The PDK used here is ASAP7 with modified .lib files: the timing, capacitance and power values were changed, while the .lef, .gds and wire RC files are unchanged. All results below are for the modified .lib, and differ from what the original PDK gives.

`src/rtl/bram_port_scheduler.sv`:
```
// bram_port_scheduler: grants one shared BRAM port to the requester with the
// smallest {~req, key} entry (lowest index on ties), holds it for a burst of
// acknowledged beats, then inserts one turnaround cycle before re-arbitrating.
// Optional build macro: BRAM_SCHED_AGING_EN adds per-unit age counters that
// lower the effective key of requesters that keep losing.
module bram_port_scheduler #(
    parameter int unsigned NUM_UNITS = 16,
    parameter int unsigned WIDTH_KEY = 4,
    parameter int unsigned WIDTH_LEN = 8,
    localparam int unsigned ID_W = (NUM_UNITS > 1) ? $clog2(NUM_UNITS) : 1
) (
    input  logic                           clock,
    input  logic                           reset,
    input  logic [NUM_UNITS-1:0]           I_Req,
    input  logic [NUM_UNITS*WIDTH_KEY-1:0] I_Key,
    input  logic [NUM_UNITS*WIDTH_LEN-1:0] I_Len,
    input  logic                           I_Ack,
    output logic [NUM_UNITS-1:0]           O_Grant,
    output logic [ID_W-1:0]                O_Grant_ID,
    output logic                           O_Busy
);

    localparam int unsigned EW = WIDTH_KEY + 1;
    localparam int unsigned NL = 1 << ID_W;
    localparam int unsigned NN = 2 * NL - 1;

    typedef enum logic [1:0] {
        IDLE = 2'd0,
        BUSY = 2'd1,
        REL  = 2'd2
    } state_t;

    state_t                 state_q;
    state_t                 state_d;
    logic [NUM_UNITS-1:0]   grant_d;
    logic [ID_W-1:0]        id_d;
    logic                   busy_d;
    logic [WIDTH_LEN-1:0]   rem_q;
    logic [WIDTH_LEN-1:0]   rem_d;
    logic [ID_W-1:0]        owner_q;
    logic [ID_W-1:0]        owner_d;
    logic                   armed_q;

    logic [WIDTH_KEY-1:0]   eff_key [NUM_UNITS];
    logic [EW-1:0]          node_val [NN];
    logic [ID_W-1:0]        node_idx [NN];
    logic [ID_W-1:0]        win;
    logic [WIDTH_LEN-1:0]   win_len;

`ifdef BRAM_SCHED_AGING_EN
    logic [WIDTH_KEY-1:0]   age_q [NUM_UNITS];

    // Effective key: requested key reduced by age, floored at zero
    always_comb begin
        for (int i = 0; i < int'(NUM_UNITS); i++) begin
            eff_key[i] = (I_Key[i*WIDTH_KEY +: WIDTH_KEY] > age_q[i])
                       ? I_Key[i*WIDTH_KEY +: WIDTH_KEY] - age_q[i]
                       : '0;
        end
    end

    // Age update in the turnaround cycle: winner and idle units clear, losers count up
    always_ff @(posedge clock or posedge reset) begin
        if (reset) begin
            for (int i = 0; i < int'(NUM_UNITS); i++) begin
                age_q[i] <= '0;
            end
        end else if (state_q == REL) begin
            for (int i = 0; i < int'(NUM_UNITS); i++) begin
                if (ID_W'(i) == owner_q || !I_Req[i]) begin
                    age_q[i] <= '0;
                end else if (age_q[i] != '1) begin
                    age_q[i] <= age_q[i] + WIDTH_KEY'(1);
                end
            end
        end
    end
`else
    // Effective key is the raw key
    always_comb begin
        for (int i = 0; i < int'(NUM_UNITS); i++) begin
            eff_key[i] = I_Key[i*WIDTH_KEY +: WIDTH_KEY];
        end
    end
`endif

    // Minimum tournament tree; left child wins ties so the lower index is preferred
    always_comb begin
        for (int n = 0; n < int'(NN); n++) begin
            node_val[n] = '1;
            node_idx[n] = '0;
        end
        for (int i = 0; i < int'(NUM_UNITS); i++) begin
            node_val[int'(NL) - 1 + i] = {~I_Req[i], eff_key[i]};
            node_idx[int'(NL) - 1 + i] = ID_W'(i);
        end
        for (int i = int'(NUM_UNITS); i < int'(NL); i++) begin
            node_idx[int'(NL) - 1 + i] = ID_W'(i);
        end
        for (int n = int'(NL) - 2; n >= 0; n--) begin
            if (node_val[2*n+1] <= node_val[2*n+2]) begin
                node_val[n] = node_val[2*n+1];
                node_idx[n] = node_idx[2*n+1];
            end else begin
                node_val[n] = node_val[2*n+2];
                node_idx[n] = node_idx[2*n+2];
            end
        end
        win     = node_idx[0];
        win_len = I_Len[win*WIDTH_LEN +: WIDTH_LEN];
    end

    // Next-state and next-output logic
    always_comb begin
        state_d = state_q;
        grant_d = O_Grant;
        id_d    = O_Grant_ID;
        busy_d  = O_Busy;
        rem_d   = rem_q;
        owner_d = owner_q;
        case (state_q)
            IDLE: begin
                grant_d = '0;
                id_d    = '0;
                busy_d  = 1'b0;
                rem_d   = '0;
                if (armed_q && (|I_Req)) begin
                    state_d = BUSY;
                    grant_d = NUM_UNITS'(1) << win;
                    id_d    = win;
                    busy_d  = 1'b1;
                    rem_d   = (win_len == '0) ? WIDTH_LEN'(1) : win_len;
                    owner_d = win;
                end
            end
            BUSY: begin
                if (I_Ack && (rem_q > WIDTH_LEN'(1))) begin
                    rem_d = rem_q - WIDTH_LEN'(1);
                end
                // Abort on request drop, or release after the last acked beat
                if (!I_Req[owner_q] || (I_Ack && (rem_q == WIDTH_LEN'(1)))) begin
                    state_d = REL;
                    grant_d = '0;
                    id_d    = '0;
                    busy_d  = 1'b0;
                    rem_d   = '0;
                end
            end
            REL: begin
                state_d = IDLE;
                grant_d = '0;
                id_d    = '0;
                busy_d  = 1'b0;
                rem_d   = '0;
            end
            default: begin
                state_d = IDLE;
                grant_d = '0;
                id_d    = '0;
                busy_d  = 1'b0;
                rem_d   = '0;
            end
        endcase
    end

    // State and registered outputs
    always_ff @(posedge clock or posedge reset) begin
        if (reset) begin
            state_q    <= IDLE;
            O_Grant    <= '0;
            O_Grant_ID <= '0;
            O_Busy     <= 1'b0;
            rem_q      <= '0;
            owner_q    <= '0;
            armed_q    <= 1'b0;
        end else begin
            state_q    <= state_d;
            O_Grant    <= grant_d;
            O_Grant_ID <= id_d;
            O_Busy     <= busy_d;
            rem_q      <= rem_d;
            owner_q    <= owner_d;
            armed_q    <= 1'b1;
        end
    end

endmodule

```
`config.mk`:
```
export PLATFORM = asap7
export DESIGN_NAME = bram_port_scheduler
export DESIGN_NICKNAME = d
export VERILOG_FILES = /design/src/rtl/bram_port_scheduler.sv
export SDC_FILE = /design/constraint.sdc
export NUM_CORES = 1
export LEC_CHECK = 0
export ABC_CLOCK_PERIOD_IN_PS = 1210
export BC_NLDM_LIB_FILES = /design/modified/asap7sc7p5t_AO_RVT_FF_nldm_211120.lib /design/modified/asap7sc7p5t_INVBUF_RVT_FF_nldm_220122.lib /design/modified/asap7sc7p5t_OA_RVT_FF_nldm_211120.lib /design/modified/asap7sc7p5t_SIMPLE_RVT_FF_nldm_211120.lib /design/modified/asap7sc7p5t_SEQ_RVT_FF_nldm_220123.lib
export BUFFER_PORTS_ARGS = -buffer_cell BUFx2_ASAP7_75t_R
export CORE_AREA = 1.2 1.2 15.7 15.9
export CORNER = BC
export CTS_CLUSTER_SIZE = 40
export DETAILED_ROUTE_END_ITERATION = 6
export DIE_AREA = 0 0 16.9 17.1
export HOLD_SLACK_MARGIN = 2.0
export PLACE_DENSITY = 0.91
export SLEW_MARGIN = 10
export SYNTH_ARGS = -nofsm -noshare
export SYNTH_HDL_FRONTEND = slang
export SYNTH_SLANG_ARGS = --single-unit
```
`constraint.sdc`:
```
# times in ps, capacitances in fF
create_clock -name clock -period 1210 [get_ports clock]
set_input_delay 121 -clock clock [delete_from_list [all_inputs] [get_ports clock]]
set_output_delay 121 -clock clock [all_outputs]
set_load 1 [all_outputs]
```
`asap7_excerpts/config.mk`:
```
# Some lines of asap7/config.mk
# A value set with ?= is a default, which the design's own settings replace.
export DONT_USE_CELLS          = *x1p*_ASAP7* *xp*_ASAP7*
export DONT_USE_CELLS          += SDF* ICG*
export IO_PLACER_H             ?= M4
export IO_PLACER_V             ?= M5
export MIN_ROUTING_LAYER       ?= M2
export MIN_CLK_ROUTING_LAYER   ?= M4
export MAX_ROUTING_LAYER       ?= M7
```
`asap7_excerpts/tech.lef`:
```
# Some lines of asap7/lef/asap7_tech_1x_201209.lef
LAYER M1
  TYPE ROUTING ;
  DIRECTION VERTICAL ;
  PITCH 0.036 ;
  WIDTH 0.018 ;
END M1
LAYER M2
  TYPE ROUTING ;
  DIRECTION HORIZONTAL ;
  WIDTH 0.018 ;
  PITCH 0.045 0.036 ;
END M2
LAYER M3
  TYPE ROUTING ;
  DIRECTION VERTICAL ;
  PITCH 0.036 ;
  WIDTH 0.018 ;
END M3
LAYER M4
  TYPE ROUTING ;
  DIRECTION HORIZONTAL ;
  PITCH 0.048 ;
  WIDTH 0.024 ;
END M4
LAYER M5
  TYPE ROUTING ;
  DIRECTION VERTICAL ;
  PITCH 0.048 ;
  WIDTH 0.024 ;
END M5
LAYER M6
  TYPE ROUTING ;
  DIRECTION HORIZONTAL ;
  PITCH 0.064 ;
  WIDTH 0.032 ;
END M6
LAYER M7
  TYPE ROUTING ;
  DIRECTION VERTICAL ;
  PITCH 0.064 ;
  WIDTH 0.032 ;
  TYPE ROUTING ;
  DIRECTION VERTICAL ;
END M7
# Some lines of asap7/lef/asap7sc7p5t_28_R_1x_220121a.lef
SITE asap7sc7p5t
  CLASS CORE ;
  SIZE 0.054 BY 0.270 ;
END asap7sc7p5t
```
`asap7_excerpts/setRC.tcl`:
```
# Some lines of asap7/setRC.tcl
# Resistance in kohm and capacitance in fF, per um of wire. Final timing uses extracted values instead.
set_layer_rc -layer M2 -resistance 4.62311E-02 -capacitance 1.84542E-01
set_layer_rc -layer M3 -resistance 3.63251E-02 -capacitance 1.53955E-01
set_layer_rc -layer M4 -resistance 2.03083E-02 -capacitance 1.89434E-01
set_layer_rc -layer M5 -resistance 1.93005E-02 -capacitance 1.71593E-01
set_layer_rc -layer M6 -resistance 1.18619E-02 -capacitance 1.76146E-01
set_layer_rc -layer M7 -resistance 1.25311E-02 -capacitance 1.47030E-01
set_wire_rc -signal -resistance 3.23151E-02 -capacitance 1.73323E-01
set_wire_rc -clock -resistance 5.13971E-02 -capacitance 1.44549E-01
```
`asap7_excerpts/modified/cells.lib`:
```
/* modified .lib (not the original values) */
/* An excerpt, not the whole library; the values are the modified ones that the flow read. Cells:
   for some kinds of gate, the type with the most instances after synthesis of run 1. It also covers
   part of the worst setup path after synthesis of run 1. Delay tables are given for some arcs of
   that path, cut to the rows and columns near its slews and loads. Of an arc's conditions, only
   those that set its delay on the path are kept. Further tables are examples, with their first few
   index points only. Units and nominal conditions, the same in each file, are given once.
   Everything else is left out. */
/* /design/modified/asap7sc7p5t_AO_RVT_FF_nldm_211120.lib (modified) */
library (asap7sc7p5t_AO_RVT_FF_nldm_211120) {
  delay_model : table_lookup;
  capacitive_load_unit (1,ff);
  leakage_power_unit : "1pW";
  time_unit : "1ps";
  voltage_unit : "1V";
  nom_voltage : 0.77;
  lu_table_template (delay_template_7x7_x1) {
    variable_1 : input_net_transition;
    variable_2 : total_output_net_capacitance;
  }
  power_lut_template (power_template_7x7_x1) {
    variable_1 : input_transition_time;
    variable_2 : total_output_net_capacitance;
  }
  cell (AO211x2_ASAP7_75t_R) {
    area : 0.23328;
    pin (Y) {
      direction : output;
      function : "(A1 * A2) + (B) + (C)";
      max_capacitance : 92.16;
      timing () {
        related_pin : "A2";
        timing_sense : positive_unate;
        timing_type : combinational;
        cell_fall (delay_template_7x7_x1) {
          index_1 ("5, 10, 20");
          index_2 ("1.44, 2.88");
          values ( \
            "11.6848, 13.3778", \
            "12.4006, 14.0887", \
            "13.5713, 15.2662" \
          );
        }
      }
    }
    pin (A1) {
      direction : input;
      capacitance : 0.98905;
      rise_capacitance : 0.973634;
      fall_capacitance : 0.98905;
    }
    pin (A2) {
      direction : input;
      capacitance : 0.937217;
      rise_capacitance : 0.928316;
      fall_capacitance : 0.937217;
    }
    pin (B) {
      direction : input;
      capacitance : 0.894746;
      rise_capacitance : 0.879583;
      fall_capacitance : 0.894746;
    }
    pin (C) {
      direction : input;
      capacitance : 0.934624;
      rise_capacitance : 0.934624;
      fall_capacitance : 0.932635;
    }
  }
  cell (AO21x1_ASAP7_75t_R) {
    area : 0.08748;
    leakage_power () {
      value : 34.4463;
    }
    pin (Y) {
      direction : output;
      function : "(A1 * A2) + (B)";
      max_capacitance : 46.08;
      internal_power () {
        related_pin : "B";
        when : "(!A1 * !A2)";
        rise_power (power_template_7x7_x1) {
          index_1 ("5, 10");
          index_2 ("0.72, 1.44, 2.88");
          values ( \
            "0.127054, 0.133031, 0.138215", \
            "0.120954, 0.125872, 0.131237" \
          );
        }
      }
    }
    pin (A1) {
      direction : input;
      capacitance : 0.613808;
      rise_capacitance : 0.613808;
      fall_capacitance : 0.605481;
    }
    pin (A2) {
      direction : input;
      capacitance : 0.627831;
      rise_capacitance : 0.627831;
      fall_capacitance : 0.627661;
    }
    pin (B) {
      direction : input;
      capacitance : 0.628118;
      rise_capacitance : 0.62055;
      fall_capacitance : 0.628118;
    }
  }
  cell (AO221x1_ASAP7_75t_R) {
    area : 0.1458;
    pin (Y) {
      direction : output;
      function : "(A1 * A2) + (B1 * B2) + (C)";
      max_capacitance : 46.08;
      timing () {
        related_pin : "A1";
        timing_sense : positive_unate;
        timing_type : combinational;
        when : "(A2 * B1 * !B2 * !C)";
        cell_fall (delay_template_7x7_x1) {
          index_1 ("20, 40, 80");
          index_2 ("1.44, 2.88, 5.76");
          values ( \
            "17.4344, 20.3191, 25.3335", \
            "19.2651, 22.2149, 27.3068", \
            "21.9768, 25.0069, 30.1876" \
          );
        }
      }
    }
    pin (A1) {
      direction : input;
      capacitance : 0.519154;
      rise_capacitance : 0.511711;
      fall_capacitance : 0.519154;
    }
    pin (A2) {
      direction : input;
      capacitance : 0.48531;
      rise_capacitance : 0.482494;
      fall_capacitance : 0.48531;
    }
    pin (B1) {
      direction : input;
      capacitance : 0.564731;
      rise_capacitance : 0.564717;
      fall_capacitance : 0.564731;
    }
    pin (B2) {
      direction : input;
      capacitance : 0.53221;
      rise_capacitance : 0.53221;
      fall_capacitance : 0.527186;
    }
    pin (C) {
      direction : input;
      capacitance : 0.529068;
      rise_capacitance : 0.521421;
      fall_capacitance : 0.529068;
    }
  }
}
/* /design/modified/asap7sc7p5t_INVBUF_RVT_FF_nldm_220122.lib (modified) */
library (asap7sc7p5t_INVBUF_RVT_FF_nldm_211120) {
  lu_table_template (delay_template_7x7_x1) {
    variable_1 : input_net_transition;
    variable_2 : total_output_net_capacitance;
  }
  cell (BUFx12f_ASAP7_75t_R) {
    area : 0.26244;
    pin (Y) {
      direction : output;
      function : "A";
      max_capacitance : 368.64;
      timing () {
        related_pin : "A";
        timing_sense : positive_unate;
        timing_type : combinational;
        cell_fall (delay_template_7x7_x1) {
          index_1 ("5, 10, 20");
          index_2 ("5.76, 11.52");
          values ( \
            "10.7818, 12.319", \
            "12.1922, 13.7306", \
            "14.8409, 16.3912" \
          );
        }
      }
    }
    pin (A) {
      direction : input;
      capacitance : 2.28954;
      rise_capacitance : 2.28954;
      fall_capacitance : 2.28528;
    }
  }
  cell (BUFx2_ASAP7_75t_R) {
    area : 0.0729;
    leakage_power () {
      value : 54.7965;
    }
    pin (Y) {
      direction : output;
      function : "A";
      max_capacitance : 92.16;
    }
    pin (A) {
      direction : input;
      capacitance : 0.507797;
      rise_capacitance : 0.507797;
      fall_capacitance : 0.507501;
    }
  }
  cell (INVx1_ASAP7_75t_R) {
    area : 0.04374;
    leakage_power () {
      value : 30.0069;
    }
    pin (Y) {
      direction : output;
      function : "!A";
      max_capacitance : 46.08;
      timing () {
        related_pin : "A";
        timing_sense : negative_unate;
        timing_type : combinational;
        cell_rise (delay_template_7x7_x1) {
          index_1 ("5, 10, 20");
          index_2 ("0.72, 1.44, 2.88");
          values ( \
            "3.24328, 4.47649, 6.89132", \
            "4.16623, 5.52662, 7.93057", \
            "5.47239, 7.2794, 10.1268" \
          );
        }
      }
    }
    pin (A) {
      direction : input;
      capacitance : 0.622182;
      rise_capacitance : 0.622147;
      fall_capacitance : 0.622182;
    }
  }
}
/* /design/modified/asap7sc7p5t_OA_RVT_FF_nldm_211120.lib (modified) */
library (asap7sc7p5t_OA_RVT_FF_nldm_211120) {
  lu_table_template (delay_template_7x7_x1) {
    variable_1 : input_net_transition;
    variable_2 : total_output_net_capacitance;
  }
  power_lut_template (power_template_7x7_x1) {
    variable_1 : input_transition_time;
    variable_2 : total_output_net_capacitance;
  }
  cell (OA21x2_ASAP7_75t_R) {
    area : 0.10206;
    leakage_power () {
      value : 58.0126;
    }
    pin (Y) {
      direction : output;
      function : "(A1 * B) + (A2 * B)";
      max_capacitance : 92.16;
      internal_power () {
        related_pin : "B";
        when : "(!A1 * A2)";
        rise_power (power_template_7x7_x1) {
          index_1 ("5, 10");
          index_2 ("1.44, 2.88");
          values ( \
            "0.170247, 0.178126", \
            "0.165621, 0.172977" \
          );
        }
      }
    }
    pin (A1) {
      direction : input;
      capacitance : 0.686376;
      rise_capacitance : 0.677233;
      fall_capacitance : 0.686376;
    }
    pin (A2) {
      direction : input;
      capacitance : 0.719824;
      rise_capacitance : 0.719824;
      fall_capacitance : 0.719747;
    }
    pin (B) {
      direction : input;
      capacitance : 0.706316;
      rise_capacitance : 0.706316;
      fall_capacitance : 0.69847;
    }
  }
  cell (OA222x2_ASAP7_75t_R) {
    area : 0.17496;
    pin (Y) {
      direction : output;
      function : "(A1 * B1 * C1) + (A1 * B1 * C2) + (A1 * B2 * C1) + (A1 * B2 * C2) + (A2 * B1 * C1) + (A2 * B1 * C2) + (A2 * B2 * C1) + (A2 * B2 * C2)";
      max_capacitance : 92.16;
      timing () {
        related_pin : "B2";
        timing_sense : positive_unate;
        timing_type : combinational;
        when : "(!A1 * A2 * !B1 * !C1 * C2)";
        cell_rise (delay_template_7x7_x1) {
          index_1 ("5, 10, 20");
          index_2 ("1.44, 2.88");
          values ( \
            "16.1353, 18.0794", \
            "16.8001, 18.7346", \
            "18.1211, 20.0625" \
          );
        }
      }
    }
    pin (A1) {
      direction : input;
      capacitance : 0.724661;
      rise_capacitance : 0.724445;
      fall_capacitance : 0.724661;
    }
    pin (A2) {
      direction : input;
      capacitance : 0.676391;
      rise_capacitance : 0.667646;
      fall_capacitance : 0.676391;
    }
    pin (B1) {
      direction : input;
      capacitance : 0.675022;
      rise_capacitance : 0.675022;
      fall_capacitance : 0.667404;
    }
    pin (B2) {
      direction : input;
      capacitance : 0.624464;
      rise_capacitance : 0.622962;
      fall_capacitance : 0.624464;
    }
    pin (C1) {
      direction : input;
      capacitance : 0.678918;
      rise_capacitance : 0.678918;
      fall_capacitance : 0.670956;
    }
    pin (C2) {
      direction : input;
      capacitance : 0.641856;
      rise_capacitance : 0.640723;
      fall_capacitance : 0.641856;
    }
  }
}
/* /design/modified/asap7sc7p5t_SIMPLE_RVT_FF_nldm_211120.lib (modified) */
library (asap7sc7p5t_SIMPLE_RVT_FF_nldm_250407) {
  lu_table_template (delay_template_7x7) {
    variable_1 : input_net_transition;
    variable_2 : total_output_net_capacitance;
  }
  cell (AND2x2_ASAP7_75t_R) {
    area : 0.08748;
    cell_leakage_power : 59.4032;
    leakage_power () {
      value : 59.4032;
    }
    pin (Y) {
      direction : output;
      function : "(A * B)";
      max_capacitance : 92.16;
    }
    pin (A) {
      direction : input;
      capacitance : 0.559872;
      rise_capacitance : 0.559872;
      fall_capacitance : 0.548694;
    }
    pin (B) {
      direction : input;
      capacitance : 0.571241;
      rise_capacitance : 0.570378;
      fall_capacitance : 0.571241;
    }
  }
  cell (AND4x1_ASAP7_75t_R) {
    area : 0.10206;
    pin (Y) {
      direction : output;
      function : "(A * B * C * D)";
      max_capacitance : 46.08;
      timing () {
        related_pin : "C";
        timing_sense : positive_unate;
        timing_type : combinational;
        cell_fall (delay_template_7x7) {
          index_1 ("10, 20, 40");
          index_2 ("0.72, 1.44");
          values ( \
            "9.65659, 11.0865", \
            "11.7743, 13.2232", \
            "14.7122, 16.2145" \
          );
        }
      }
    }
    pin (A) {
      direction : input;
      capacitance : 0.651014;
      rise_capacitance : 0.649824;
      fall_capacitance : 0.651014;
    }
    pin (B) {
      direction : input;
      capacitance : 0.60772;
      rise_capacitance : 0.60772;
      fall_capacitance : 0.597283;
    }
    pin (C) {
      direction : input;
      capacitance : 0.60599;
      rise_capacitance : 0.60599;
      fall_capacitance : 0.594626;
    }
    pin (D) {
      direction : input;
      capacitance : 0.623755;
      rise_capacitance : 0.623755;
      fall_capacitance : 0.61167;
    }
  }
  cell (MAJx2_ASAP7_75t_R) {
    area : 0.13122;
    cell_leakage_power : 71.4868;
    leakage_power () {
      value : 71.4868;
    }
    pin (Y) {
      direction : output;
      function : "(A * B) + (A * C) + (B * C)";
      max_capacitance : 92.16;
      timing () {
        related_pin : "A";
        timing_sense : positive_unate;
        timing_type : combinational;
        cell_rise (delay_template_7x7) {
          index_1 ("5, 10, 20");
          index_2 ("1.44, 2.88");
          values ( \
            "13.0617, 15.0825", \
            "14.1969, 16.2146", \
            "16.4426, 18.4543" \
          );
        }
      }
    }
    pin (A) {
      direction : input;
      capacitance : 0.59408;
      rise_capacitance : 0.59408;
      fall_capacitance : 0.593805;
    }
    pin (B) {
      direction : input;
      capacitance : 1.12563;
      rise_capacitance : 1.11569;
      fall_capacitance : 1.12563;
    }
    pin (C) {
      direction : input;
      capacitance : 0.969354;
      rise_capacitance : 0.967059;
      fall_capacitance : 0.969354;
    }
  }
  cell (NAND2x1_ASAP7_75t_R) {
    area : 0.08748;
    cell_leakage_power : 51.116;
    leakage_power () {
      value : 51.116;
    }
    pin (Y) {
      direction : output;
      function : "(!A) + (!B)";
      max_capacitance : 46.08;
      timing () {
        related_pin : "A";
        timing_sense : negative_unate;
        timing_type : combinational;
        cell_rise (delay_template_7x7) {
          index_1 ("5, 10, 20");
          index_2 ("0.72, 1.44");
          values ( \
            "4.80806, 6.04946", \
            "5.82427, 7.07308", \
            "7.62247, 9.10836" \
          );
        }
      }
    }
    pin (A) {
      direction : input;
      capacitance : 1.0574;
      rise_capacitance : 1.0574;
      fall_capacitance : 1.0244;
    }
    pin (B) {
      direction : input;
      capacitance : 1.05894;
      rise_capacitance : 1.05736;
      fall_capacitance : 1.05894;
    }
  }
  cell (NOR2x1_ASAP7_75t_R) {
    area : 0.08748;
    cell_leakage_power : 35.7809;
    leakage_power () {
      value : 35.7809;
    }
    pin (Y) {
      direction : output;
      function : "(!A * !B)";
      max_capacitance : 46.08;
      timing () {
        related_pin : "A";
        timing_sense : negative_unate;
        timing_type : combinational;
        cell_rise (delay_template_7x7) {
          index_1 ("5, 10, 20");
          index_2 ("0.72, 1.44");
          values ( \
            "4.46188, 5.70414", \
            "5.26333, 6.54524", \
            "6.29585, 7.82425" \
          );
        }
      }
    }
    pin (A) {
      direction : input;
      capacitance : 1.26375;
      rise_capacitance : 1.22119;
      fall_capacitance : 1.26375;
    }
    pin (B) {
      direction : input;
      capacitance : 1.28086;
      rise_capacitance : 1.28086;
      fall_capacitance : 1.27859;
    }
  }
  cell (OR3x1_ASAP7_75t_R) {
    area : 0.08748;
    cell_leakage_power : 42.956;
    leakage_power () {
      value : 42.956;
    }
    pin (Y) {
      direction : output;
      function : "(A) + (B) + (C)";
      max_capacitance : 46.08;
      timing () {
        related_pin : "B";
        timing_sense : positive_unate;
        timing_type : combinational;
        cell_fall (delay_template_7x7) {
          index_1 ("5, 10");
          index_2 ("0.72, 1.44, 2.88");
          values ( \
            "12.6832, 14.3757, 17.1862", \
            "13.3814, 15.0695, 17.8766" \
          );
        }
      }
    }
    pin (A) {
      direction : input;
      capacitance : 0.68638;
      rise_capacitance : 0.68638;
      fall_capacitance : 0.68509;
    }
    pin (B) {
      direction : input;
      capacitance : 0.643846;
      rise_capacitance : 0.631533;
      fall_capacitance : 0.643846;
    }
    pin (C) {
      direction : input;
      capacitance : 0.678581;
      rise_capacitance : 0.664821;
      fall_capacitance : 0.678581;
    }
  }
  cell (TIEHIx1_ASAP7_75t_R) {
    area : 0.04374;
    cell_leakage_power : 0.553501;
    leakage_power () {
      value : 0.553501;
    }
    pin (H) {
      direction : output;
      function : "1";
    }
  }
  cell (XNOR2x2_ASAP7_75t_R) {
    area : 0.16038;
    cell_leakage_power : 84.9008;
    leakage_power () {
      value : 84.9008;
    }
    pin (Y) {
      direction : output;
      function : "(A * B) + (!A * !B)";
      max_capacitance : 92.16;
    }
    pin (A) {
      direction : input;
      capacitance : 1.10388;
      rise_capacitance : 1.09735;
      fall_capacitance : 1.10388;
    }
    pin (B) {
      direction : input;
      capacitance : 1.03463;
      rise_capacitance : 1.03463;
      fall_capacitance : 0.936581;
    }
  }
  cell (XOR2x1_ASAP7_75t_R) {
    area : 0.17496;
    pin (Y) {
      direction : output;
      function : "(A * !B) + (!A * B)";
      max_capacitance : 46.08;
      timing () {
        related_pin : "A";
        timing_sense : positive_unate;
        timing_type : combinational;
        when : "!B";
        cell_fall (delay_template_7x7) {
          index_1 ("5, 10, 20, 40");
          index_2 ("1.44, 2.88");
          values ( \
            "12.9941, 14.7553", \
            "13.8236, 15.5914", \
            "15.4666, 17.2328", \
            "18.0804, 19.9163" \
          );
        }
      }
    }
    pin (A) {
      direction : input;
      capacitance : 1.73446;
      rise_capacitance : 1.73446;
      fall_capacitance : 1.72145;
    }
    pin (B) {
      direction : input;
      capacitance : 1.73086;
      rise_capacitance : 1.73086;
      fall_capacitance : 1.66823;
    }
  }
}
/* /design/modified/asap7sc7p5t_SEQ_RVT_FF_nldm_220123.lib (modified) */
library (asap7sc7p5t_SEQ_RVT_FF_nldm_220123) {
  lu_table_template (delay_template_7x7) {
    variable_1 : input_net_transition;
    variable_2 : total_output_net_capacitance;
  }
  power_lut_template (passive_power_template_7x1) {
    variable_1 : input_transition_time;
  }
  cell (DFFASRHQNx1_ASAP7_75t_R) {
    area : 0.37908;
    leakage_power () {
      value : 139.19;
    }
    pin (QN) {
      direction : output;
      function : "IQN";
      max_capacitance : 46.08;
      timing () {
        related_pin : "CLK";
        timing_sense : non_unate;
        timing_type : rising_edge;
        cell_rise (delay_template_7x7) {
          index_1 ("5, 10");
          index_2 ("0.72, 1.44");
          values ( \
            "32.1412, 35.2139", \
            "33.4593, 36.5409" \
          );
        }
      }
    }
    pin (CLK) {
      direction : input;
      capacitance : 0.477994;
      rise_capacitance : 0.477994;
      fall_capacitance : 0.47781;
      internal_power () {
        when : "(!D * !RESETN * !SETN * !QN)";
        rise_power (passive_power_template_7x1) {
          index_1 ("5, 10, 20");
          values ( \
            "0.337845, 0.332957, 0.328222" \
          );
        }
      }
    }
    pin (D) {
      direction : input;
      capacitance : 0.592258;
      rise_capacitance : 0.592258;
      fall_capacitance : 0.589485;
    }
    pin (RESETN) {
      direction : input;
      capacitance : 0.762764;
      rise_capacitance : 0.762764;
      fall_capacitance : 0.760288;
    }
    pin (SETN) {
      direction : input;
      capacitance : 1.10624;
      rise_capacitance : 1.104;
      fall_capacitance : 1.10624;
    }
    ff (IQN,IQNN) {
      clear : "!SETN";
      clocked_on : "CLK";
      next_state : "!D";
      preset : "!RESETN";
    }
  }
}
```
The following results are with the modified .lib, not the original.
# [Word-level counts from Yosys, hierarchy flattened]
# Cells that the tools add are included.
[word_totals] ff_bits=36 latchBits=0 ramBits=0 mem_bits_ro=0 output_inout_bits=21 word_cells=106 memories=0
[op_classes] add_sub_neg=1 multipliers=0 n_div=0 magnitude_cmp=17 eq_ne=5 shifts=2 n_mux=48 bitwise=16 n_reduce_logical=10
[ops] cell="$shiftx 128x8->8" n=1
[ops] cell="$le 5x5->1" n=15
[ops] cell="$mux 5" n=14
[ops] cell="$mux 4" n=9
[ops] cell="$mux 16" n=2
[ops] cell="$mux 8" n=4
[ops] cell="$pmux 16 s2" n=1
[ops] cell="$not 1->1" n=16
[ops] cell="$pmux 8 s2" n=1
[ops] cell="$reduce_or 16->1" n=1
[ops] cell="$shl 1x4->16 const A" n=1
[ops] cell="$mux 1" n=11
[ops] cell="$eq 8x1->1 const B" n=1
[ops] cell="$gt 8x1->1 const B" n=1
[ops] cell="$logic_not 8->1" n=1
[ops] cell="$pmux 4 s2" n=1
[ops] cell="$sub 8x1->8 const B" n=1
[ops] cell="$lt 4x5->1 const B" n=1
[ops] cell="$bmux 1 s4" n=1
[ops] cell="$mux 2" n=2
[ops] cell="$ne 2x2->1 const B" n=2
[ops] cell="$pmux 2 s2" n=1
[ops] cell="$reduce_and 2->1" n=2
[ops] cell="$logic_and 1x1->1" n=3
[ops] cell="other kinds (6)" n=6

# [Logic depth before layout (Yosys ltp)]
# Gate-level depths: netlist of run 1.
[logic_depth] ltp_word=14 ltp_mapped=28

# [Worst setup path after synthesis of run 1]
# No wires, ideal clock.
[synth_path] kind="input to register" startpoint="input I_Req[12]" endpoint="register rem_q[0]" setup_time_ps=12.7 arrival_ps=532.2 required_time_ps=1197.3 setup_slack_ps=665.1 stages=26 path_cell_list="BUFx3 XOR2x1 AOI211x1 AO211x2 AO211x2 AND4x1 BUFx4f AO221x2 AOI211x1 AO221x1 AND2x4 BUFx12f OR3x1 AO221x1 OR5x1 AND4x1 BUFx6f OR3x1 BUFx6f BUFx12f AO211x2 OA211x2 AOI211x1 AND5x1 AND4x1 OA222x2"
[synth_via] elab_chain_cells=14 elab_cells_between_ends=25 classes_between="4 x order compare; 1 x eq/ne; 1 x shift; 13 x mux; 1 x bitwise; 5 x reduce/logical"
[synth_lines] item="from (decl)" line="14" source="input logic [NUM_UNITS-1:0] I_Req,"
[synth_lines] item="$not 1->1" line="94" source="node_val[int'(NL) - 1 + i] = {~I_Req[i], eff_key[i]};"
[synth_lines] item="$le 5x5->1" line="101" source="if (node_val[2*n+1] <= node_val[2*n+2]) begin"
[synth_lines] item="$mux 5" line="101"
[synth_lines] item="$le 5x5->1" line="101"
[synth_lines] item="$mux 5" line="101"
[synth_lines] item="$le 5x5->1" line="101"
[synth_lines] item="$mux 5" line="101"
[synth_lines] item="$le 5x5->1" line="101"
[synth_lines] item="$mux 4" line="101"
[synth_lines] item="$shiftx 128x8->8" line="110" source="win_len = I_Len[win*WIDTH_LEN +: WIDTH_LEN];"
[synth_lines] item="$logic_not 8->1" line="132" source="rem_d = (win_len == '0) ? WIDTH_LEN'(1) : win_len;"
[synth_lines] item="$mux 8" line="132"
[synth_lines] item="$mux 8" line="127" source="if (armed_q && (|I_Req)) begin"
[synth_lines] item="$pmux 8 s2" line="121" source="case (state_q)"
[synth_lines] item="to (signal assigned)" line="181" source="rem_q <= rem_d;"
[synth_lines] item="to (decl)" line="38" source="logic [WIDTH_LEN-1:0] rem_q;"
# Parallel ways exist; a longest one is shown, timed or not. The select of a mux whose other input is x is not followed.
# A chain may end at the register's enable or synchronous reset.

# [Final worst setup path of run 1]
[layout_path] startpoint="input I_Key[50]" endpoint="register rem_q[0]"
[layout_via] elab_chain_cells=13 elab_cells_between_ends=16 classes_between="4 x order compare; 1 x shift; 10 x mux; 1 x reduce/logical"
[layout_lines] item="from (decl)" line="15" source="input logic [NUM_UNITS*WIDTH_KEY-1:0] I_Key,"
[layout_lines] item="$le 5x5->1" line="101"
[layout_lines] item="$mux 5" line="101"
[layout_lines] item="$le 5x5->1" line="101"
[layout_lines] item="$mux 5" line="101"
[layout_lines] item="$le 5x5->1" line="101"
[layout_lines] item="$mux 5" line="101"
[layout_lines] item="$le 5x5->1" line="101"
[layout_lines] item="$mux 4 (*)" line="101"
[layout_lines] item="$shiftx 128x8->8 (*)" line="110"
[layout_lines] item="$logic_not 8->1" line="132"
[layout_lines] item="$mux 8 (*)" line="132"
[layout_lines] item="$mux 8 (*)" line="127"
[layout_lines] item="$pmux 8 s2 (*)" line="121"
# Every way passes the cells marked *; elsewhere a longest branch is shown, timed or not.

# [The excerpt's cells in the synthesized netlist of run 1]
[synth_cells_by_type] cell="INVx1" n=111 area_um2=4.855
[synth_cells_by_type] cell="AO21x1" n=75 area_um2=6.561
[synth_cells_by_type] cell="AND2x2" n=73 area_um2=6.386
[synth_cells_by_type] cell="NAND2x1" n=66 area_um2=5.774
[synth_cells_by_type] cell="OA21x2" n=63 area_um2=6.430
[synth_cells_by_type] cell="BUFx2" n=43 area_um2=3.135
[synth_cells_by_type] cell="DFFASRHQNx1" n=36 area_um2=13.647
[synth_cells_by_type] cell="AO221x1" n=35 area_um2=5.103
[synth_cells_by_type] cell="OR3x1" n=30 area_um2=2.624
[synth_cells_by_type] cell="AO211x2" n=28 area_um2=6.532
[synth_cells_by_type] cell="NOR2x1" n=28 area_um2=2.449
[synth_cells_by_type] cell="AND4x1" n=27 area_um2=2.756
[synth_cells_by_type] cell="XNOR2x2" n=17 area_um2=2.726
[synth_cells_by_type] cell="MAJx2" n=11 area_um2=1.443
[synth_cells_by_type] cell="BUFx12f" n=2 area_um2=0.525
[synth_cells_by_type] cell="OA222x2" n=2 area_um2=0.350
[synth_cells_by_type] cell="XOR2x1" n=2 area_um2=0.350
[synth_cells_by_type] cell="TIEHIx1" n=1 area_um2=0.044
[synth_cells_by_type] cell="types not in the excerpt (29)" n=388 area_um2=52.036
[synth_cells_by_type] cell="all cells" n=1038 area_um2=123.726

# [Worst setup path after synthesis of run 1, arc by arc]
# No wires, ideal clock.
[synth_launch] kind="input to register" input_arrival_ps=121.0
[synth_arcs] cell="BUFx3" pins="A to Y" edge_in_out="fall to fall" input_transition_ps=0.0 fanout=6 load_fF=5.63 cell_delay_ps=13.0 t_out_ps=134.0
[synth_arcs] cell="XOR2x1" pins="A to Y" edge_in_out="fall to fall" input_transition_ps=11.0 fanout=2 load_fF=1.68 cell_delay_ps=14.3 t_out_ps=148.3
[synth_arcs] cell="AOI211x1" pins="C to Y" edge_in_out="fall to rise" input_transition_ps=9.9 fanout=9 load_fF=6.72 cell_delay_ps=22.4 t_out_ps=170.6
[synth_arcs] cell="AO211x2" pins="A1 to Y" edge_in_out="rise to rise" input_transition_ps=43.3 fanout=3 load_fF=2.85 cell_delay_ps=22.7 t_out_ps=193.3
[synth_arcs] cell="AO211x2" pins="A1 to Y" edge_in_out="rise to rise" input_transition_ps=9.7 fanout=1 load_fF=0.61 cell_delay_ps=13.8 t_out_ps=207.1
[synth_arcs] cell="AND4x1" pins="B to Y" edge_in_out="rise to rise" input_transition_ps=4.9 fanout=1 load_fF=0.96 cell_delay_ps=15.5 t_out_ps=222.6
[synth_arcs] cell="BUFx4f" pins="A to Y" edge_in_out="rise to rise" input_transition_ps=8.8 fanout=6 load_fF=5.57 cell_delay_ps=13.8 t_out_ps=236.4
[synth_arcs] cell="AO221x2" pins="B1 to Y" edge_in_out="rise to rise" input_transition_ps=10.1 fanout=5 load_fF=4.23 cell_delay_ps=18.8 t_out_ps=255.2
[synth_arcs] cell="AOI211x1" pins="A2 to Y" edge_in_out="rise to fall" input_transition_ps=13.1 fanout=6 load_fF=5.47 cell_delay_ps=22.6 t_out_ps=277.8
[synth_arcs] cell="AO221x1" pins="A1 to Y" edge_in_out="fall to fall" input_transition_ps=39.5 fanout=3 load_fF=2.55 cell_delay_ps=21.5 t_out_ps=299.3
[synth_arcs] cell="AND2x4" pins="A to Y" edge_in_out="fall to fall" input_transition_ps=12.2 fanout=1 load_fF=2.29 cell_delay_ps=11.8 t_out_ps=311.2
[synth_arcs] cell="BUFx12f" pins="A to Y" edge_in_out="fall to fall" input_transition_ps=4.7 fanout=9 load_fF=10.06 cell_delay_ps=11.9 t_out_ps=323.0
[synth_arcs] cell="[... 2 more ...]"
[synth_arcs] cell="OR5x1" pins="B to Y" edge_in_out="fall to fall" input_transition_ps=9.2 fanout=5 load_fF=3.92 cell_delay_ps=26.3 t_out_ps=379.1
[synth_arcs] cell="AND4x1" pins="C to Y" edge_in_out="fall to fall" input_transition_ps=18.2 fanout=1 load_fF=1.17 cell_delay_ps=12.3 t_out_ps=391.4
[synth_arcs] cell="BUFx6f" pins="A to Y" edge_in_out="fall to fall" input_transition_ps=6.2 fanout=7 load_fF=6.37 cell_delay_ps=12.3 t_out_ps=403.7
[synth_arcs] cell="OR3x1" pins="B to Y" edge_in_out="fall to fall" input_transition_ps=7.8 fanout=1 load_fF=1.17 cell_delay_ps=14.1 t_out_ps=417.9
[synth_arcs] cell="BUFx6f" pins="A to Y" edge_in_out="fall to fall" input_transition_ps=7.2 fanout=9 load_fF=7.42 cell_delay_ps=13.0 t_out_ps=430.9
[synth_arcs] cell="BUFx12f" pins="A to Y" edge_in_out="fall to fall" input_transition_ps=8.5 fanout=10 load_fF=6.92 cell_delay_ps=12.1 t_out_ps=443.0
[synth_arcs] cell="AO211x2" pins="A2 to Y" edge_in_out="fall to fall" input_transition_ps=6.2 fanout=1 load_fF=0.49 cell_delay_ps=10.7 t_out_ps=453.7
[synth_arcs] cell="OA211x2" pins="C to Y" edge_in_out="fall to fall" input_transition_ps=3.7 fanout=1 load_fF=1.05 cell_delay_ps=16.3 t_out_ps=470.1
[synth_arcs] cell="AOI211x1" pins="C to Y" edge_in_out="fall to rise" input_transition_ps=6.5 fanout=3 load_fF=1.95 cell_delay_ps=9.4 t_out_ps=479.5
[synth_arcs] cell="AND5x1" pins="C to Y" edge_in_out="rise to rise" input_transition_ps=16.6 fanout=1 load_fF=0.62 cell_delay_ps=21.7 t_out_ps=501.2
[synth_arcs] cell="AND4x1" pins="D to Y" edge_in_out="rise to rise" input_transition_ps=8.6 fanout=1 load_fF=0.62 cell_delay_ps=15.8 t_out_ps=516.9
[synth_arcs] cell="OA222x2" pins="B2 to Y" edge_in_out="rise to rise" input_transition_ps=7.2 fanout=1 load_fF=0.59 cell_delay_ps=15.3 t_out_ps=532.2
[synth_path_end] arrival_ps=532.2 required_time_ps=1197.3 setup_slack_ps=665.1

The following results are with the modified .lib, not the original.
==> results_dict.tcl, run 1 <==
set metrics [dict create \
    dpl.cell_count 1348 \
    via_per_inst 8.404 \
    final_nets 1460 \
    hp-class "reg2reg" \
    fin_crit_ps 601.2 \
    die_h_um 17.10 \
    io_buffers 231 \
    crit_path_max_fanout 45 \
    finalWorstSetupSlack_ps 608.8 \
    cts_max_level 2 \
    grt_pass1_wl_um 4979 \
    ios 232 \
    rsz0062_at_grt "false" \
    synth_commonest_cells "111 x INVx1, 75 x AO21x1, 73 x AND2x2" \
    seq_area_um2 13.65 \
    yosys_warnings 1 \
    synth-compound-area-share_pct 51.04 \
    ant_nets 0 \
    whs_ps 31.31 \
    wl_m4_um 456 \
    synth_top_area_cell "DFFASRHQNx1" \
    dieWidth_um 16.90 \
    drive_above_1_share_pct 43.60 \
    drc 0 \
    status "finished clean" \
    initial_core_util_pct 59.97 \
    tightest_slew_ps 178.8 \
    finalWeightedCongestion 0.5952 \
    vias 11400 \
    synth_comb_area_leader "compound AO/OA/AOI/OAI gates" \
    clockRootBuffer "BUFx4" \
    cts-buffers-inserted 5 \
    cts_tree "built" \
    drv_cap 0 \
    fin_skew_ps 2.673 \
    detail_route.first_pass.iterations 4 \
    synth_cells 1038 \
    leakage_nw 44.05 \
    arrival_ps 626 \
    grt_max_degree 46 \
    drtIter0Drc 311 \
    syn_to_final_growth_pct 13.45 \
    crit_type "in2reg" \
    synth_area_per_cell_um2 0.1192 \
    fillers 1025 \
    fin_tns_setup_ps 0 \
    routedWlPerCell_um 2.377 \
    synth_fa_ha_area_share_pct 1.167 \
    std_cell_rows 53 \
    critPathCaptureType "register" \
    synth_seq_cells 36 \
    wirelength_um 3223 \
    post-route-period-util_pct 49.69 \
    synthSimpleGateAreaFrac_pct 24.30 \
    fmax_ghz 1.663 \
    synthFlopType "DFFASRHQNx1" \
    ys_types 47 \
    final_max_slew_viol_count 0 \
    finalSetupViolCount 0 \
    power_density_mw_per_mm2 7527 \
    final_area_um2 140.4 \
    async_flop_share_pct 100.0 \
    hold_viol_final 0 \
    critPathLaunchType "primary input" \
    rrSetupSlack_ps 944 \
    wl_m3_um 1586 \
    synthXorXnorAreaFrac_pct 3.924 \
    synth.top_cell.area_share_pct 11.03 \
    ir_worst_vdd_uv 4469 \
    antennaDiodeCount 0 \
    grt_usage_pct 12.68 \
    insertion_delay_ps 37 \
    grt_overflow 0 \
    netlist_top_cells_area "DFFASRHQNx1 11%, AOI211x1 5.4%, AO21x1 5.3%" \
    dieArea_um2 289.0 \
    ctsResizeCount 0 \
    core_um2 206.3 \
    yosysMostFrequentCell "INVx1" \
    worstPathRequired_ps 1234 \
    cts_buffer_depth 2 \
    m2_length_um 1066 \
    cts_setup_buffers 0 \
    place_ws_ps 585.5 \
    hpwl_um 2694 \
    slew_headroom_pct 44.11 \
    hold_buffers 0 \
    clk_pin_slew_ps 14 \
    syn_area_um2 123.7 \
    ys_seq_area_share_pct 11.03 \
    placed_area_um2 139.6 \
    grt_pass1_vias 10290 \
    stdcell_count 1356 \
    clkSinkCount 36 \
    multi_input_area_um2 99.51 \
]
==> metrics by stage <==
step                power [W]  utilization (%)
floorplan           0.0009502                -
global placement     0.001004            67.64
detailed placement   0.001015            67.64
CTS                  0.001044            68.03
global route         0.001089            68.03
finish               0.001057            68.03
==> final timing paths <==
check	startpoint	endpoint	cells after the start
worst min-delay path	O_Grant[10]	O_Grant[10]	1
min in group asynchronous	reset	O_Grant[7]	2
worst max-delay path	I_Key[50]	rem_q[0]	22
worst max register to register	owner_q[0]	rem_q[0]	12
max in group asynchronous	reset	O_Grant[12]	2
worst min register to register	O_Grant[10]	O_Grant[10]	1
==> area by class of cell <==
class,instances,share of cell area (%)
clock inverter,2,0.1246
timing repair buffer,231,12.00
tie,37,1.153
clock buffer,6,0.4467
sequential,36,9.723
inverter,111,3.459
multi-input combinational,827,70.89
tap,106,2.202
==> cell usage in the layout (no fill, tap or decap), types with 2 or more instances in the layout <==
master,instances
BUFx4,5
OA211x2,43
BUFx2,231
INVx1,111
XOR2x2,10
AO222x2,4
OAI21x1,26
AND4x1,27
AOI211x1,38
NOR3x1,8
AO32x1,11
AND5x1,3
AO22x1,25
AOI22x1,13
OR3x1,30
AO221x1,35
OA22x2,7
OAI22x1,30
OA31x2,22
OA222x2,2
NAND2x1,66
AOI21x1,28
AND2x2,73
AND3x1,45
MAJx2,11
NOR2x1,28
AO21x1,75
AO211x2,28
AO31x2,2
DFFASRHQNx1,36
OR5x1,4
OR2x2,20
NAND3x1,7
TIEHIx1,37
XOR2x1,2
OA21x2,63
OR4x1,10
AOI221x1,9
XNOR2x2,17
==> registers in the layout, indices dropped and copies added (netlist names) <==
signal / cells
O_Busy: 1
O_Grant_ID: 4
state_q: 2
rem_q: 8
owner_q: 4
armed_q: 1
O_Grant: 16
==> routing by layer <==
layer / share of wire, % / GRT usage, % / up-vias
M1: - / - / 4322
M2: 33 / 28.77 / 6012
M3: 49 / 26.35 / 944
M4: 14 / 3.494 / 118
M5: 3.5 / 2.711 / 0
M6: 0 / 0 / 0
M7: 0 / 0 / -
==> cell families (layout without fill, tap and decap cells) <==
family	count (synthesis)	count (layout)
AND/OR/NAND/NOR	322	322
AO/OA/AOI/OAI	464	464
other	1	37
buffers and inverters	174	350
adder cells (fa/ha/maj)	11	11
XOR/XNOR	30	30
flip-flops	36	36
==> power breakdown <==
group | switching, W | internal (W) | leakage (nW)
logic | 0.000567 | 0.000392 | 40.9
registers | 0.0000141 | 0.0000565 | 2.77
clock network | 0.0000158 | 0.0000117 | 0.415
==> worst max-delay path: stages <==
cell,delay (ps)
BUFx2,12
INVx1,13
AOI211x1,30
AND2x2,18
AOI221x1,9
AO221x1,15
AND4x1,28
AO221x2,23
AOI211x1,28
AOI22x1,17
NOR3x1,23
OR3x1,19
AO221x1,16
OR5x1,27
AND4x1,23
OR3x1,66
AND2x2,37
AO221x1,16
AO221x1,16
AOI22x1,10
AND4x1,17
OA222x2,15
Power figures use the tool's default switching activity.
==> inputs of run 2 (changes only) <==
- ABC_CLOCK_PERIOD_IN_PS: 1210 -> 560
- CORE_AREA: 1.2 1.2 15.7 15.9 -> 1.2 1.2 16.1 16.3
- DIE_AREA: 0 0 16.9 17.1 -> 0 0 17.3 17.5
- PLACE_DENSITY: 0.91 -> 0.87
- clock period: 1210 -> 560 ps (I/O delays scaled with it)
The following results are with the modified .lib, not the original.
==> run 2 against run 1 <==
Compared with the run above:
- register-to-register slack lost 650 ps
- cell area grew 0.46%
- sequential cell count is the same
- hold slack is essentially flat
- wire length shrank 1.2%
- worst setup slack lost 550 ps
- non-clock buffer count grew 7
- global-route usage shrank 0.61 points
- utilization shrank 4.1 points
- die area grew 4.8%
- highest routed layer unchanged
- via count shrank 0.40%
==> results_dict.tcl, run 2 (synthesis results as in run 1) <==
set metrics [dict create \
    rsz0062_at_grt "false" \
    seq_area_um2 13.65 \
    cts_max_level 2 \
    mostFrequentLayoutCells "231 x BUFx2, 111 x INVx1, 75 x AO21x1" \
    cts_buffer_depth 2 \
    drv_cap 0 \
    crit_chain "BUFx2 -> INVx1 -> AOI211x1 -> AND2x2 -> AOI221x1 -> AO221x1 -> AND4x1 -> AO221x2 -> AOI211x1 -> AOI22x1 -> NOR3x1 -> OR3x1 -> AO221x1 -> OR5x1 -> AND4x1 -> OR3x1 -> BUFx6f -> AO32x1 -> OA31x2 -> AOI211x1 -> AND5x1 -> AND4x1 -> OA222x2" \
    crit_path_max_fanout 45 \
    ant_nets 0 \
    critPathCaptureType "register" \
    clockRootBuffer "BUFx4" \
    drtIter0Drc 288 \
    final_max_slew_viol_count 0 \
    placed_area_um2 140.3 \
    finalSetupViolCount 0 \
    slowest_delay_ps 31 \
    dieArea_um2 302.8 \
    detail_route.first_pass.iterations 4 \
    worstPathRequired_ps 584 \
    layout_commonest_cell "BUFx2" \
    die_h_um 17.50 \
    arrival_ps 522 \
    multi_input_area_um2 99.51 \
    wirelength_um 3185 \
    power_density_mw_per_mm2 16350 \
    clkSinkCount 36 \
    drc 0 \
    grt_pass1_wl_um 4929 \
    antennaDiodeCount 0 \
    leakage_nw 44.31 \
    dieWidth_um 17.30 \
    post-route-period-util_pct 88.90 \
    syn_to_final_growth_pct 13.96 \
    largest_register_ffs 16 \
    finalWeightedCongestion 0.6198 \
    grt_usage_pct 12.08 \
    fin_skew_ps 2.297 \
    ctsResizeCount 0 \
    hold_buffers 0 \
    grt_pass1_vias 10290 \
    largestRegisters "O_Grant: 16 flops, rem_q: 8 flops" \
    final_nets 1467 \
    tightest_slew_ps 137.5 \
    drive_above_1_share_pct 43.87 \
    fin_tns_setup_ps 0 \
    fin_crit_ps 497.9 \
    grt_overflow 0 \
    slowest_stage "AOI211x1" \
    hp-class "reg2reg" \
    fmax_ghz 2.009 \
    hpwl_um 2686 \
    cts_tree "built" \
    io_buffers 231 \
    ir_worst_vdd_uv 11410 \
    core_um2 220.5 \
    vias 11350 \
    critPathLaunchType "primary input" \
    final_area_um2 141.0 \
    routedWlPerCell_um 2.332 \
    slew_headroom_pct 57.02 \
    fillers 1172 \
    hold_viol_final 0 \
    cts-buffers-inserted 5 \
    std_cell_rows 55 \
    grt_max_degree 46 \
    status "finished clean" \
    insertion_delay_ps 36 \
    initial_core_util_pct 56.11 \
    top_register "O_Grant" \
    via_per_inst 8.309 \
    crit_type "in2reg" \
    clk_pin_slew_ps 13 \
    cts_setup_buffers 0 \
    ios 232 \
]
## run 2: cell types whose count changed in the layout (fill, tap and decap cells not counted), sizes merged
cell and delta:
BUF +6
## run 2: metrics by stage
step	util [%]	total power, W	instances	worst slack, ps	hold WS [ps]
final	63.94	0.002305	1366	62.14	31.36
after global routing	63.94	0.002375	1366	56.41	32.08
after CTS	63.94	0.002279	1366	79.58	31.41
after detailed placement	63.64	0.002222	1359	43.48	31.29
after global placement	63.64	0.002206	1359	49.52	31.04
after floorplan	-	0.002053	1074	80.09	30.27
## run 2: path summary, 6_finish.rpt
path	slack (ps)	depth (start not counted)	endpoint	from
hold reg to reg	31	1	O_Grant_ID[1]	O_Grant_ID[1]
setup reg to reg	291	12	rem_q[2]	owner_q[0]
setup / recovery	62	23	rem_q[0]	I_Key[50]
min in group asynchronous	53	2	O_Grant[11]	reset
hold / removal	31	1	O_Grant_ID[1]	O_Grant_ID[1]
max in group asynchronous	486	2	rem_q[0]	reset
## run 2: worst max-delay path: cells and delay by family
family	cells	cell delay (ps)
compound gates	11	203
simple gates	9	195
buf+inv	3	41
## run 2: where the power goes
group          internal (W)  switching (W)  leakage [nW]
Clock             0.0000209      0.0000316         0.330
Combinational      0.000866        0.00123          41.2
Sequential         0.000122      0.0000306          2.77
## run 2: area by class of cell
type,instances,area share [%]
Tap cell,110,2.275
Clock buffer,5,0.3619
Tie cell,37,1.148
Timing Repair Buffer,238,12.42
Inverter,111,3.443
Clock inverter,2,0.1034
Multi-Input combinational cell,827,70.57
Sequential cell,36,9.678
## run 2: layer usage
metal / vias to the layer above / wire length [um] / track usage (%)
M4: 102 / 390 / 2.251
M6: 0 / 0 / 0
M3: 877 / 1532 / 24.89
M2: 6036 / 1140 / 28.41
M7: - / 0 / 0
M5: 0 / 122 / 2.895
M1: 4335 / - / -
==> inputs of run 3 (changes only) <==
- ABC_CLOCK_PERIOD_IN_PS: 560 -> 440
- CORE_AREA: 1.2 1.2 16.1 16.3 -> 1.2 1.2 16.9 17.1
- DIE_AREA: 0 0 17.3 17.5 -> 0 0 18.1 18.3
- PLACE_DENSITY: 0.87 -> 0.83
- clock period: 560 -> 440 ps (I/O delays scaled with it)
The following results are with the modified .lib, not the original.
==> run 3 against run 2 <==
Compared with the run above:
- global-route usage is 0.55 points lower
- clock power is 33% higher
- critical path depth is 1 higher
- hold slack worse by 0.13 ps
- die area is 9.4% higher
- utilization is 2.0 points lower
- register-to-register slack worse by 120 ps
==> results_dict.tcl, run 3 (synthesis results as in run 1) <==
set metrics [dict create \
    syn_to_final_growth_pct 22.30 \
    fillers 1342 \
    hold_path.startpoint "O_Grant_ID[1]" \
    final_nets 1572 \
    crit_chain "BUFx2 -> XOR2x2 -> AOI211x1 -> AND2x2 -> AOI221x1 -> AO221x1 -> AND4x1 -> AO221x2 -> AOI211x1 -> BUFx3 -> AO22x1 -> AO32x1 -> AOI22x1 -> BUFx3 -> NOR3x1 -> OR4x1 -> AO21x1 -> AO21x1 -> AND2x2 -> OR4x1 -> NAND3x1 -> AND5x1 -> AND4x1 -> OA222x2" \
    cts_buffer_depth 2 \
    dieArea_um2 331.2 \
    ant_nets 0 \
    final_max_slew_viol_count 0 \
    drive_above_1_share_pct 48.24 \
    clockRootBuffer "BUFx4" \
    fmax_ghz 2.425 \
    cts_setup_buffers 0 \
    clk_pin_slew_ps 14 \
    grt_pass1_wl_um 5212 \
    grt_max_degree 37 \
    slowest_stage "AND5x1" \
    core_um2 244.4 \
    std_cell_rows 58 \
    grt_overflow 0 \
    finalSetupViolCount 0 \
    ios 232 \
    place_ws_ps -2.643 \
    total_power_w 0.003270 \
    die_h_um 18.30 \
    grt_pass1_vias 10920 \
    hold_viol_final 0 \
    cts_max_level 2 \
    finalWeightedCongestion 0.5998 \
    io_buffers 231 \
    arrival_ps 436 \
    utilization_pct 61.91 \
    critPathBufInv 3 \
    layout_commonest_cell "BUFx2" \
    tightest_slew_ps 136.1 \
    path_depth 24 \
    hold_buffers 0 \
    largest_register_ffs 16 \
    reg2reg_from "owner_q[0]" \
    hp-class "reg2reg" \
    reg2reg_depth 12 \
    drv_cap 0 \
    worstPathRequired_ps 464 \
    fin_crit_ps 412.4 \
    drc 0 \
    detail_route.first_pass.iterations 4 \
    antennaDiodeCount 0 \
    fin_tns_setup_ps 0 \
    critical_path.top_delay_family "compound AO/OA/AOI/OAI gates" \
    slowest_delay_ps 22 \
    power_density_mw_per_mm2 21610 \
    finalWorstSetupSlack_ps 27.56 \
    whs_ps 31.22 \
    cts_tree "built" \
    crit_type "in2reg" \
    clkSinkCount 36 \
    rrSetupSlack_ps 172 \
    cts-buffers-inserted 5 \
    rsz0062_at_grt "false" \
    top_register "O_Grant" \
    grt_usage_pct 11.52 \
    ir_worst_vdd_uv 15970 \
    routedWlPerCell_um 2.254 \
    slew_headroom_pct 57.48 \
    critPathLaunchType "primary input" \
    crit_path_max_fanout 10 \
    drtIter0Drc 301 \
    via_per_inst 8.013 \
    hpwl_um 2861 \
    hold_path_end "O_Grant_ID[1]" \
    wirelength_um 3331 \
    post-route-period-util_pct 93.74 \
    status "finished clean" \
    ctsResizeCount 0 \
    leakage_nw 49.72 \
    vias 11840 \
    worst_r2r_endpoint "rem_q[0]" \
    largestRegisters "O_Grant: 16 flops, rem_q: 8 flops" \
    dieWidth_um 18.10 \
    mostFrequentLayoutCells "231 x BUFx2, 111 x INVx1, 96 x BUFx3" \
    fin_skew_ps 2.093 \
    hold_depth 1 \
    critPathCaptureType "register" \
    initial_core_util_pct 50.63 \
    insertion_delay_ps 36 \
]
-- run 3: how the worst max path moves through the flow --
stage,start,endpoint,slack [ps]
after floorplan,I_Req[9],rem_q[0],-25
after global placement,I_Key[55],rem_q[0],1
after detailed placement,I_Key[55],rem_q[0],-3
after CTS,I_Key[31],rem_q[0],34
after global routing,I_Key[55],rem_q[0],21
final,I_Key[55],rem_q[0],28
-- run 3: power by group --
part	internal (W)	leakage [nW]	switching, W
Clock	0.0000274	0.375	0.0000423
Combinational	0.00136	46.6	0.00165
Sequential	0.000155	2.77	0.0000375
Total	0.00154	49.7	0.00173
-- run 3: area by class of cell --
type	count	area, um^2	share of cell area [%]
Sequential cell	36	13.65	9.019
Inverter	111	4.855	3.209
Tie cell	37	1.618	1.070
Multi-Input combinational cell	827	99.51	65.76
Tap cell	116	3.383	2.236
Timing Repair Buffer	343	27.57	18.22
Clock inverter	3	0.2187	0.1445
Clock buffer	5	0.5103	0.3373
-- run 3: worst reg2reg max path: cells and delay by family (launching register included) --
kind                   cells  stage delay, ps
buffers and inverters      2              26
DFF                        1              57
and+or+nand+nor            4             111
AOI/OAI and AO/OA          6              72
-- run 3: routing by layer --
metal  share of wire, %  routed length (um)  track usage [%]
M2                   35                1178            26.87
M3                   48                1609            23.78
M4                   13                 422            2.649
M5                  3.5                 116            2.380
M6                    0                   0                0
M7                 0.12                   4           0.1176
-- run 3: metrics by stage --
| stage | cell area, um^2 | std cells |
|---|---|---|
| 2_1_floorplan | 125.7 | 1074 |
| 3_3_place_gp | 150.6 | 1470 |
| 3_5_place_dp | 150.6 | 1470 |
| 4_1_cts | 151.3 | 1478 |
| 5_1_grt | 151.3 | 1478 |
| 6_report | 151.3 | 1478 |
